===== src/rtl/vga_timing_gen.sv =====
// vga_timing_gen: raster timing for the VGA pixel stage.
// Fetch-side coordinates lead display-side hs/vs/de by FETCH_LAT clocks.
module vga_timing_gen #(
  parameter int unsigned H_ACTIVE  = 1024,
  parameter int unsigned H_FP      = 24,
  parameter int unsigned H_SYNC    = 136,
  parameter int unsigned H_BP      = 160,
  parameter int unsigned V_ACTIVE  = 768,
  parameter int unsigned V_FP      = 3,
  parameter int unsigned V_SYNC    = 6,
  parameter int unsigned V_BP      = 29,
  parameter logic        SYNC_POL  = 1'b0,
  parameter int unsigned FETCH_LAT = 2
) (
  input  logic        clk,
  input  logic        rst,
  output logic [11:0] fetch_x,
  output logic [11:0] fetch_y,
  output logic        fetch_en,
  output logic        line_start,
  output logic        frame_start,
  output logic        hs,
  output logic        vs,
  output logic        de
);

  localparam int unsigned H_TOTAL =
    H_ACTIVE + H_FP + H_SYNC + H_BP;
  localparam int unsigned V_TOTAL =
    V_ACTIVE + V_FP + V_SYNC + V_BP;

  localparam logic [11:0] H_ACT  = 12'(H_ACTIVE);
  localparam logic [11:0] H_SY0  = 12'(H_ACTIVE + H_FP);
  localparam logic [11:0] H_SY1  = 12'(H_ACTIVE + H_FP + H_SYNC);
  localparam logic [11:0] H_LAST = 12'(H_TOTAL - 1);

  localparam logic [11:0] V_ACT  = 12'(V_ACTIVE);
  localparam logic [11:0] V_SY0  = 12'(V_ACTIVE + V_FP);
  localparam logic [11:0] V_SY1  = 12'(V_ACTIVE + V_FP + V_SYNC);
  localparam logic [11:0] V_LAST = 12'(V_TOTAL - 1);

`ifndef SYNTHESIS
  initial begin
    assert (H_TOTAL <= 4095)
      else $error("H_TOTAL exceeds 12 bits");
    assert (V_TOTAL <= 4095)
      else $error("V_TOTAL exceeds 12 bits");
    assert (FETCH_LAT >= 1 && FETCH_LAT <= 8)
      else $error("FETCH_LAT out of range");
  end
`endif

  logic [11:0] h_cnt_q;
  logic [11:0] h_cnt_d;
  logic [11:0] v_cnt_q;
  logic [11:0] v_cnt_d;
  logic        h_wrap;
  logic        v_wrap;

  // Next raster position: h wraps every line, v steps on h wrap.
  always_comb begin
    h_wrap  = (h_cnt_q == H_LAST);
    v_wrap  = (v_cnt_q == V_LAST);
    h_cnt_d = h_cnt_q + 12'd1;
    v_cnt_d = v_cnt_q;
    if (h_wrap) begin
      h_cnt_d = '0;
      v_cnt_d = v_wrap ? 12'd0 : v_cnt_q + 12'd1;
    end
  end

  // Raster counters.
  always_ff @(posedge clk) begin
    if (rst) begin
      h_cnt_q <= '0;
      v_cnt_q <= '0;
    end else begin
      h_cnt_q <= h_cnt_d;
      v_cnt_q <= v_cnt_d;
    end
  end

  logic act_d;
  logic hsr_d;
  logic vsr_d;
  logic ls_d;
  logic fs_d;

  // Region decodes of the current counter value.
  always_comb begin
    act_d = (h_cnt_q < H_ACT) && (v_cnt_q < V_ACT);
    hsr_d = (h_cnt_q >= H_SY0) && (h_cnt_q < H_SY1);
    vsr_d = (v_cnt_q >= V_SY0) && (v_cnt_q < V_SY1);
    ls_d  = (h_cnt_q == 12'd0);
    fs_d  = ls_d && (v_cnt_q == 12'd0);
  end

  logic [11:0] fx_q;
  logic [11:0] fy_q;
  logic        fe_q;
  logic        ls_q;
  logic        fs_q;
  logic        hs_raw_q;
  logic        vs_raw_q;
  logic        de_raw_q;

  // Fetch-side outputs plus undelayed display levels.
  always_ff @(posedge clk) begin
    if (rst) begin
      fx_q     <= '0;
      fy_q     <= '0;
      fe_q     <= 1'b0;
      ls_q     <= 1'b0;
      fs_q     <= 1'b0;
      hs_raw_q <= ~SYNC_POL;
      vs_raw_q <= ~SYNC_POL;
      de_raw_q <= 1'b0;
    end else begin
      fx_q     <= act_d ? h_cnt_q : 12'd0;
      fy_q     <= act_d ? v_cnt_q : 12'd0;
      fe_q     <= act_d;
      ls_q     <= ls_d;
      fs_q     <= fs_d;
      hs_raw_q <= hsr_d ? SYNC_POL : ~SYNC_POL;
      vs_raw_q <= vsr_d ? SYNC_POL : ~SYNC_POL;
      de_raw_q <= act_d;
    end
  end

  logic [FETCH_LAT-1:0] hs_dly_q;
  logic [FETCH_LAT-1:0] vs_dly_q;
  logic [FETCH_LAT-1:0] de_dly_q;

  // Delay line matching the colour lookup latency.
  always_ff @(posedge clk) begin
    if (rst) begin
      hs_dly_q <= {FETCH_LAT{~SYNC_POL}};
      vs_dly_q <= {FETCH_LAT{~SYNC_POL}};
      de_dly_q <= '0;
    end else begin
      hs_dly_q[0] <= hs_raw_q;
      vs_dly_q[0] <= vs_raw_q;
      de_dly_q[0] <= de_raw_q;
      for (int i = 1; i < FETCH_LAT; i++) begin
        hs_dly_q[i] <= hs_dly_q[i-1];
        vs_dly_q[i] <= vs_dly_q[i-1];
        de_dly_q[i] <= de_dly_q[i-1];
      end
    end
  end

  assign fetch_x     = fx_q;
  assign fetch_y     = fy_q;
  assign fetch_en    = fe_q;
  assign line_start  = ls_q;
  assign frame_start = fs_q;
  assign hs          = hs_dly_q[FETCH_LAT-1];
  assign vs          = vs_dly_q[FETCH_LAT-1];
  assign de          = de_dly_q[FETCH_LAT-1];

endmodule


===== config.mk =====
export PLATFORM = ihp-sg13g2
export DESIGN_NAME = vga_timing_gen
export DESIGN_NICKNAME = d
export VERILOG_FILES = /design/src/rtl/vga_timing_gen.sv
export SDC_FILE = /design/constraint.sdc
export NUM_CORES = 1
export LEC_CHECK = 0
export BUFFER_PORTS_ARGS = -buffer_cell sg13g2_buf_2
export CORE_UTILIZATION = 62
export CTS_BUF_LIST = sg13g2_buf_4
export DETAILED_ROUTE_END_ITERATION = 16
export GPL_ROUTABILITY_DRIVEN = 1
export PLACE_DENSITY_LB_ADDON = 0.08
export RECOVER_POWER = 100
export SETUP_SLACK_MARGIN = 0.5
export SLEW_MARGIN = 40
export SYNTH_ARGS = -nofsm -noshare
export SYNTH_HDL_FRONTEND = slang
export SYNTH_SLANG_ARGS = --single-unit

===== constraint.sdc =====
create_clock -name clk -period 1.75 [get_ports clk]
set_input_delay 0 -clock clk [delete_from_list [all_inputs] [get_ports clk]]
set_output_delay 0 -clock clk [all_outputs]
set_load 0.05 [all_outputs]

==> flow_metrics.env, run 1 <==
export IMPL_synthMuxAreaShare=0
export IMPL_yosys_area_share_simple=0.246
export IMPL_grt_pass1_wl_um=10500
export IMPL_power_internal_mw=2.20
export IMPL_pwr_share_clk=0.258
export IMPL_track_usage=0.0659
export IMPL_synth_xor_xnor_area_share=0.0609
export IMPL_hp_class="register to register"
export IMPL_vias_per_cell=4.90
export IMPL_initial_utilization=0.641
export IMPL_min_from="de_dly_q[0]"
export IMPL_drv_fanout=1
export IMPL_metal4_usage=0
export IMPL_die_w_um=120
export IMPL_rows=22
export IMPL_gr_usage_metal2=0.173
export IMPL_top_usage_layer="Metal2"
export IMPL_fin_crit_sh=0.713
export IMPL_swShare=0.144
export IMPL_htree_num_levels=4
export IMPL_synth_compound_area_frac=0.0144
export IMPL_synth_top_area_frac=0.638
export IMPL_antenna_found_initial=0
export IMPL_seqPwrFrac=0.712
export IMPL_syn_inst=224
export IMPL_maxCapViolations=0
export IMPL_cts_buffer_depth=2
export IMPL_slew_viol_final=0
export IMPL_cp_max_fo=8
export IMPL_rsz0062_at_grt="yes"
export IMPL_ios=32
export IMPL_pwr_share_comb=0.031
export IMPL_grt_max_degree=17
export IMPL_cts_buffers=17
export IMPL_end_kind="register"
export IMPL_clk_pin_slew_ps=40
export IMPL_ys_seq_area_frac=0.638
export IMPL_gp_congestion=0.464
export IMPL_cts_root_buf="buf_4"
export IMPL_wl_um=6250
export IMPL_max_slew_margin_rel=0.909
export IMPL_core_area_um2=7070
export IMPL_antenna_cells=0
export IMPL_wl_per_cell_um=18.1
export IMPL_drive_gt1_frac=0.0751
export IMPL_startpoint="h_cnt_q[1]"
export IMPL_hold_ws_ps=261
export IMPL_cts_tree="built"
export IMPL_yosys_area_top_type="dfrbpq_1"
export IMPL_fin_crit_ps=1250
export IMPL_ir_drop_v=0.00355
export IMPL_layout_nets=345
export IMPL_clk_latency_ps=270
export IMPL_p_leak_nw=124
export IMPL_synthTopCellsByArea="dfrbpq_1, nor2_1, and2_1"
export IMPL_overflow=0
export IMPL_crit_type="register to register"
export IMPL_hpwlAfterDp_um=4760
export IMPL_synth_distinct_cells=30
export IMPL_power_switching_uw=369
export IMPL_final_cell_mix="tiehi, dfrbpq_1, buf_1, nor2_1, and2_1"
export IMPL_ys_ff_latch=59
export IMPL_drt_iter0_markers=130
export IMPL_nWellTaps=0
export IMPL_avgSynthCellArea_um2=20.2
export IMPL_synth_warnings=1
export IMPL_failed_checks="max-fanout violations"
export IMPL_hold_violations=0
export IMPL_drc_errors=0
export IMPL_grt_use_metal3=0.0991
export IMPL_postRouteAntennaNets=0
export IMPL_die_area_um2=14500
export IMPL_powerDensity_nw_per_um2=468
export IMPL_clock_sinks=59
export IMPL_reg2reg_from="h_cnt_q[1]"
export IMPL_dieHeight_um=120
export IMPL_arrival_ps=1400
export IMPL_critPathRequiredTime_ps=1900
export IMPL_syn_cell_area_um2=4530
export IMPL_final_common_cell="tiehi"
export IMPL_via_count=1697
export IMPL_synth_comb_area_leader="simple AND/OR/NAND/NOR gates"
export IMPL_final_setup_tns_ps=0
export IMPL_port_buffer_count=31
export IMPL_report_final_setup_viol=0
export IMPL_first_pass_iters=7
export IMPL_start_kind="register"
export IMPL_first_global_vias=1745
export IMPL_max_freq_mhz=802
export IMPL_area_growth_pct=21.2
export IMPL_fin_worst_skew_ps=5.21
export IMPL_status="complete, but fails checks"
export IMPL_tightest_slew_ps=227
==> metrics by stage <==
| stage | instances | utilization | cell area (µm²) | power [mW] | setup WS (ps) |
|---|---|---|---|---|---|
| after detailed placement | 317 | 0.735 | 5190 | 1.93 | 470 |
| after global placement | 317 | 0.735 | 5190 | 1.93 | 509 |
| after global routing | 346 | 0.777 | 5490 | 2.65 | 369 |
| after CTS | 341 | 0.777 | 5490 | 2.59 | 501 |
| final | 346 | 0.777 | 5490 | 2.57 | 503 |
| after floorplan | 285 | - | 4970 | 1.90 | 655 |
==> registers in the layout (all words and copies together) (netlist names) <==
signal       count
fetch_x         12
fetch_y         12
h_cnt_q         12
v_cnt_q         12
de_dly_q         2
hs_dly_q         2
vs_dly_q         2
de_raw_q         1
frame_start      1
hs_raw_q         1
line_start       1
vs_raw_q         1
==> synthesized netlist by cell type <==
master,instances
and4_1,4
xnor2_1,11
dfrbpq_1,59
nor2b_2,1
nand4_1,11
inv_1,8
tiehi,1
and4_2,1
and2_1,23
or4_1,1
nand3_1,9
nor2b_1,3
tielo,1
buf_8,1
nor4_1,7
buf_2,1
and3_1,3
nor3_1,5
o21ai_1,4
nand2_1,17
buf_16,1
a22oi_1,1
or2_1,5
nor4_2,1
xor2_1,8
buf_1,4
a21oi_1,2
buf_4,1
nor2_1,29
nor3_2,1
==> timing repair <==
item	CTS	global route
resized for setup	0	7
cloned	0	0
endpoints found under the hold margin	1	0
setup endpoints to repair	1	20
pin swaps	0	6
hold buffers	1	0
setup buffers	1	5
==> final cells by class <==
class	instances	area, µm²
timing repair buffer	47	363
tie	63	457
fill	308	1580
sequential	59	2890
inverter	8	43.5
clock buffer	17	247
multi-input combinational	147	1460
clock inverter	5	27.2
==> critical path, cell delays in order, from the launching register on <==
cell      delay (ps)
dfrbpq_1         230
and3_1           210
and2_1           210
nand2_1          150
nand2_1           90
buf_1            170
nor2_1            70
==> cell families after synthesis <==
| family | count (synthesis) |
|---|---|
| AND/OR/NAND/NOR | 121 |
| flip-flops | 59 |
| XOR/XNOR | 19 |
| buffers and inverters | 16 |
| AO/OA/AOI/OAI | 7 |
| other | 2 |
==> routing by layer <==
metal / routed length, µm / vias up
Metal5: 12 / -
Metal4: 195 / 2
Metal3: 2600 / 37
Metal2: 3450 / 686
Metal1: - / 972
==> worst paths after layout <==
check / end / slack (ps) / cells after the start
min reg2reg: de_dly_q[1] / 260 / 1
max reg2reg: h_cnt_q[2] / 500 / 6
min: de_dly_q[1] / 260 / 1
max: h_cnt_q[2] / 500 / 6
==> power by group through the flow <==
| stage | clock network, mW | registers (mW) | logic (mW) |
|---|---|---|---|
| 6_report | 0.662 | 1.83 | 0.0786 |
| 5_1_grt | 0.732 | 1.83 | 0.0881 |
| 4_1_cts | 0.679 | 1.83 | 0.0810 |
| 3_5_place_dp | 0 | 1.85 | 0.0795 |
| 3_3_place_gp | 0 | 1.85 | 0.0787 |
| 2_1_floorplan | 0 | 1.87 | 0.0330 |
No activity file was read; power rests on OpenSTA's default activity.
==> run 2, diff against run 1 <==
--- a/config.mk
+++ b/config.mk
@@ -6,7 +6,7 @@
 export NUM_CORES = 1
 export LEC_CHECK = 0
 export BUFFER_PORTS_ARGS = -buffer_cell sg13g2_buf_2
-export CORE_UTILIZATION = 62
+export CORE_UTILIZATION = 52
 export CTS_BUF_LIST = sg13g2_buf_4
 export DETAILED_ROUTE_END_ITERATION = 16
 export GPL_ROUTABILITY_DRIVEN = 1
==> constraint.sdc (replaced) <==
create_clock -name clk -period 1 [get_ports clk]
set_input_delay 0 -clock clk [delete_from_list [all_inputs] [get_ports clk]]
set_output_delay 0 -clock clk [all_outputs]
set_load 0.05 [all_outputs]
==> flow_metrics.env, run 2 (synthesis results as in run 1) <==
export IMPL_status="complete, but fails checks"
export IMPL_failed_checks="max-fanout violations, negative setup slack"
export IMPL_seqPwrFrac=0.687
export IMPL_hold_violations=0
export IMPL_nWellTaps=0
export IMPL_track_usage=0.0719
export IMPL_hpwlAfterDp_um=5640
export IMPL_pwr_share_clk=0.267
export IMPL_pwr_share_comb=0.047
export IMPL_finalPower_mw=4.67
export IMPL_max_freq_mhz=920
export IMPL_antenna_found_initial=0
export IMPL_swShare=0.155
export IMPL_crit_type="register to register"
export IMPL_reg2reg_from="h_cnt_q[2]"
export IMPL_multi_input_area_um2=1590
export IMPL_ir_drop_v=0.00745
export IMPL_area_growth_pct=51.0
export IMPL_arrival_ps=1230
export IMPL_drive_gt1_frac=0.314
export IMPL_core_area_um2=8400
export IMPL_drt_iter0_markers=117
export IMPL_vias_per_cell=4.87
export IMPL_first_pass_iters=4
export IMPL_drc_errors=0
export IMPL_critPathRequiredTime_ps=1150
export IMPL_cts_root_buf="buf_4"
export IMPL_gp_congestion=0.463
export IMPL_report_final_setup_viol=18
export IMPL_end_kind="register"
export IMPL_rsz0062_at_grt="yes"
export IMPL_p_leak_nw=157
export IMPL_clk_latency_ps=270
export IMPL_die_area_um2=16500
export IMPL_cts_buffers=17
export IMPL_final_common_cell="tiehi"
export IMPL_final_setup_worst_slack_ps=-86.4
export IMPL_cts_buffer_depth=2
export IMPL_start_kind="register"
export IMPL_fin_worst_skew_ps=6.01
export IMPL_hold_ws_ps=33.4
export IMPL_drv_fanout=1
export IMPL_min_from="rst"
export IMPL_grt_pass1_wl_um=12700
export IMPL_maxCapViolations=0
export IMPL_fin_crit_sh=1.09
export IMPL_first_global_vias=2123
export IMPL_postRouteAntennaNets=0
export IMPL_cts_tree="built"
export IMPL_slew_viol_final=0
export IMPL_initial_utilization=0.539
export IMPL_tightest_slew_ps=225
export IMPL_hp_class="primary input to register"
export IMPL_antenna_cells=0
export IMPL_max_slew_margin_rel=0.910
export IMPL_port_buffer_count=31
export IMPL_fillerInstances=318
export IMPL_overflow=0
export IMPL_powerDensity_nw_per_um2=683
export IMPL_wl_per_cell_um=19.0
export IMPL_clk_pin_slew_ps=40
export IMPL_final_cell_mix="tiehi, buf_1, buf_8, dfrbpq_1, dfrbpq_2"
export IMPL_dieHeight_um=128
export IMPL_clock_sinks=59
export IMPL_wl_um=8030
export IMPL_power_switching_uw=722
export IMPL_power_internal_mw=3.95
export IMPL_regArea_um2=2940
export IMPL_htree_num_levels=4
export IMPL_ios=32
export IMPL_startpoint="h_cnt_q[2]"
export IMPL_grt_max_degree=17
export IMPL_via_count=2059
export IMPL_rows=24
export IMPL_cp_max_fo=4
export IMPL_layout_nets=412
export IMPL_die_w_um=128
export IMPL_fin_crit_ps=1090
run 2: power groups by stage:
stage	logic (mW)	clock network, mW	registers, mW
3_3_place_gp	0.164	0	3.23
4_1_cts	0.209	1.28	3.20
5_1_grt	0.238	1.39	3.20
2_1_floorplan	0.0670	0	3.28
6_report	0.218	1.25	3.21
3_5_place_dp	0.166	0	3.23
run 2: timing repair:
item	4_1_cts	5_1_grt
cloned	0	0
setup buffers	17	5
pin swaps	24	22
gates resized for setup	95	37
setup endpoints to repair	79	83
endpoints found under the hold margin	3	3
run 2: per-stage QoR:
step / area (µm²) / utilization / setup TNS [ps] / instances / setup slack [ps]
2_1_floorplan: 5070 / - / -123 / 285 / -89.2
3_3_place_gp: 5680 / 0.676 / -332 / 368 / -83.8
3_5_place_dp: 5680 / 0.676 / -471 / 368 / -100
4_1_cts: 6720 / 0.799 / -88.9 / 417 / -31.0
5_1_grt: 6840 / 0.813 / -2690 / 423 / -139
6_report: 6840 / 0.813 / -364 / 423 / -86.4
run 2: final cells by class:
cell class	instances	area share
flip-flops and latches	59	0.429
multi-input cells	147	0.233
repair buffers	114	0.215
tie cells	63	0.0669
clock buffers	17	0.0361
clock inverters	15	0.0119
inverters	8	0.00717
run 2: worst paths after layout:
kind / to / slack (ps) / cells past startpoint
min reg2reg: de_dly_q[1] / 260 / 1
min: line_start / 30 / 3
max reg2reg: v_cnt_q[4] / -90 / 6
max: v_cnt_q[4] / -90 / 6
run 2: per-layer routing:
metal,vias up,wire length (µm),GRT usage
Metal2,889,4640,0.189
Metal4,2,242,0
Metal3,48,3130,0.108
Metal5,-,18,0
Metal1,1120,-,-
run 2: worst max-delay path: stages (launching register included):
cell and delay [ps]:
dfrbpq_2 190, and3_2 180, and2_2 130, buf_2 90
nand4_1 150, xor2_1 140, nor2_1 80
==> run 3, diff against run 2 <==
--- a/config.mk
+++ b/config.mk
@@ -6,13 +6,13 @@
 export NUM_CORES = 1
 export LEC_CHECK = 0
 export BUFFER_PORTS_ARGS = -buffer_cell sg13g2_buf_2
-export CORE_UTILIZATION = 52
+export CORE_UTILIZATION = 58
 export CTS_BUF_LIST = sg13g2_buf_4
 export DETAILED_ROUTE_END_ITERATION = 16
 export GPL_ROUTABILITY_DRIVEN = 1
 export PLACE_DENSITY_LB_ADDON = 0.08
 export RECOVER_POWER = 100
-export SETUP_SLACK_MARGIN = 0.5
+export SETUP_SLACK_MARGIN = 0.05
 export SLEW_MARGIN = 40
 export SYNTH_ARGS = -nofsm -noshare
 export SYNTH_HDL_FRONTEND = slang
==> constraint.sdc (replaced) <==
create_clock -name clk -period 1.15 [get_ports clk]
set_input_delay 0 -clock clk [delete_from_list [all_inputs] [get_ports clk]]
set_output_delay 0 -clock clk [all_outputs]
set_load 0.05 [all_outputs]
==> flow_metrics.env, run 3 (synthesis results as in run 1) <==
export IMPL_fin_crit_ps=1080
export IMPL_pre_cts_ws_ps=-48.0
export IMPL_fillerInstances=360
export IMPL_arrival_ps=1220
export IMPL_hp_class="register to register"
export IMPL_regArea_um2=2900
export IMPL_reg2reg_to="v_cnt_q[6]"
export IMPL_clock_sinks=59
export IMPL_cts_buffer_depth=2
export IMPL_multi_input_area_um2=1520
export IMPL_cts_buffers=17
export IMPL_report_final_setup_viol=0
export IMPL_final_cell_count_no_fill=383
export IMPL_postRouteAntennaNets=0
export IMPL_cts_tree="built"
export IMPL_htree_num_levels=4
export IMPL_clk_pin_slew_ps=40
export IMPL_crit_end="v_cnt_q[6]"
export IMPL_failed_checks="max-fanout violations"
export IMPL_startpoint="h_cnt_q[10]"
export IMPL_cp_max_fo=3
export IMPL_tightest_slew_ps=226
export IMPL_hpwlAfterDp_um=5170
export IMPL_drc_errors=0
export IMPL_grt_max_degree=17
export IMPL_nWellTaps=0
export IMPL_regToRegSetupSlack_ps=70
export IMPL_fin_worst_skew_ps=3.88
export IMPL_wl_per_cell_um=18.9
export IMPL_port_buffer_count=31
export IMPL_maxCapViolations=0
export IMPL_critPathRequiredTime_ps=1290
export IMPL_ir_drop_v=0.00726
export IMPL_initial_utilization=0.593
export IMPL_hold_violations=0
export IMPL_rows=23
export IMPL_via_count=1888
export IMPL_die_area_um2=15200
export IMPL_dieHeight_um=123
export IMPL_area_growth_pct=28.8
export IMPL_vias_per_cell=4.93
export IMPL_layout_nets=382
export IMPL_cts_root_buf="buf_4"
export IMPL_first_global_vias=1848
export IMPL_max_slew_margin_rel=0.910
export IMPL_p_leak_nw=137
export IMPL_final_cell_mix="buf_1, tiehi, dfrbpq_1, nor2_1, and2_1"
export IMPL_drt_iter0_markers=110
export IMPL_status="complete, but fails checks"
export IMPL_antenna_found_initial=0
export IMPL_crit_type="register to register"
export IMPL_start_kind="register"
export IMPL_core_area_um2=7640
export IMPL_drv_fanout=1
export IMPL_overflow=0
export IMPL_track_usage=0.0679
export IMPL_rsz0062_at_grt="yes"
export IMPL_max_freq_mhz=926
export IMPL_end_kind="register"
export IMPL_die_w_um=123
export IMPL_ios=32
export IMPL_final_common_cell="buf_1"
export IMPL_powerDensity_nw_per_um2=674
export IMPL_slew_viol_final=0
export IMPL_clk_latency_ps=270
export IMPL_reg2regPathDepth=6
export IMPL_numPlacedInstances=342
export IMPL_reg2reg_from="h_cnt_q[10]"
export IMPL_antenna_cells=0
export IMPL_fin_crit_sh=0.939
export IMPL_wl_um=7220
export IMPL_first_pass_iters=4
export IMPL_gp_congestion=0.469
export IMPL_final_setup_worst_slack_ps=70.4
export IMPL_grt_pass1_wl_um=11400
export IMPL_drive_gt1_frac=0.117
run 3: worst min-delay path by stage:
| stage | start | endpoint | slack [ps] | cells past startpoint |
|---|---|---|---|---|
| after floorplan | rst | line_start | 140 | 2 |
| after global placement | rst | h_cnt_q[7] | 190 | 2 |
| after detailed placement | rst | h_cnt_q[5] | 180 | 2 |
| after CTS | rst | h_cnt_q[5] | 250 | 3 |
| after global routing | de_dly_q[0] | de_dly_q[1] | 270 | 1 |
| final | de_dly_q[0] | de_dly_q[1] | 260 | 1 |
run 3: what timing repair did:
action | 4_1_cts | 5_1_grt
hold buffers | 1 | 0
gates resized for setup | 2 | 21
hold endpoints to repair | 4 | 0
setup buffers | 3 | 15
endpoints found under the setup margin | 5 | 35
pin swaps | 4 | 21
run 3: worst max-delay path, stage by stage (launching register included):
cell and delay, ps:
dfrbpq_1 180, nor2b_2 130, nand4_1 180, buf_2 150, nor4_2 120, xnor2_1 100, nor2_1 100
run 3: final cells by class:
| type | instances | share of cell area |
|---|---|---|
| inverters | 8 | 0.00747 |
| clock buffers | 17 | 0.0423 |
| multi-input cells | 147 | 0.261 |
| clock inverters | 5 | 0.00467 |
| flip-flops and latches | 59 | 0.498 |
| tie cells | 63 | 0.0784 |
| repair buffers | 84 | 0.109 |
run 3: power by group:
group / internal, mW / total [mW] / switching [mW]
Combinational: 0.0317 / 0.132 / 0.100
Clock: 0.548 / 1.02 / 0.468
Sequential: 2.77 / 2.78 / 0.00506
Total: 3.35 / 3.93 / 0.573
run 3: routing by layer:
metal | global-route usage | share of wire | wire (µm)
Metal3 | 0.0983 | 0.40 | 2860
Metal4 | 0 | 0.052 | 373
Metal2 | 0.185 | 0.55 | 3990
Metal5 | 0 | 0 | 0
run 3: per-stage QoR:
stage / area, µm² / power, mW / hold slack, ps / utilization / TNS [ps]
after floorplan: 4970 / 2.90 / 138 / - / 0
after global placement: 5380 / 2.94 / 188 / 0.705 / -25.2
after detailed placement: 5380 / 2.94 / 183 / 0.705 / -48.0
after CTS: 5700 / 3.97 / 252 / 0.747 / 0
after global routing: 5830 / 4.07 / 272 / 0.763 / -76.6
final: 5830 / 3.93 / 262 / 0.763 / 0
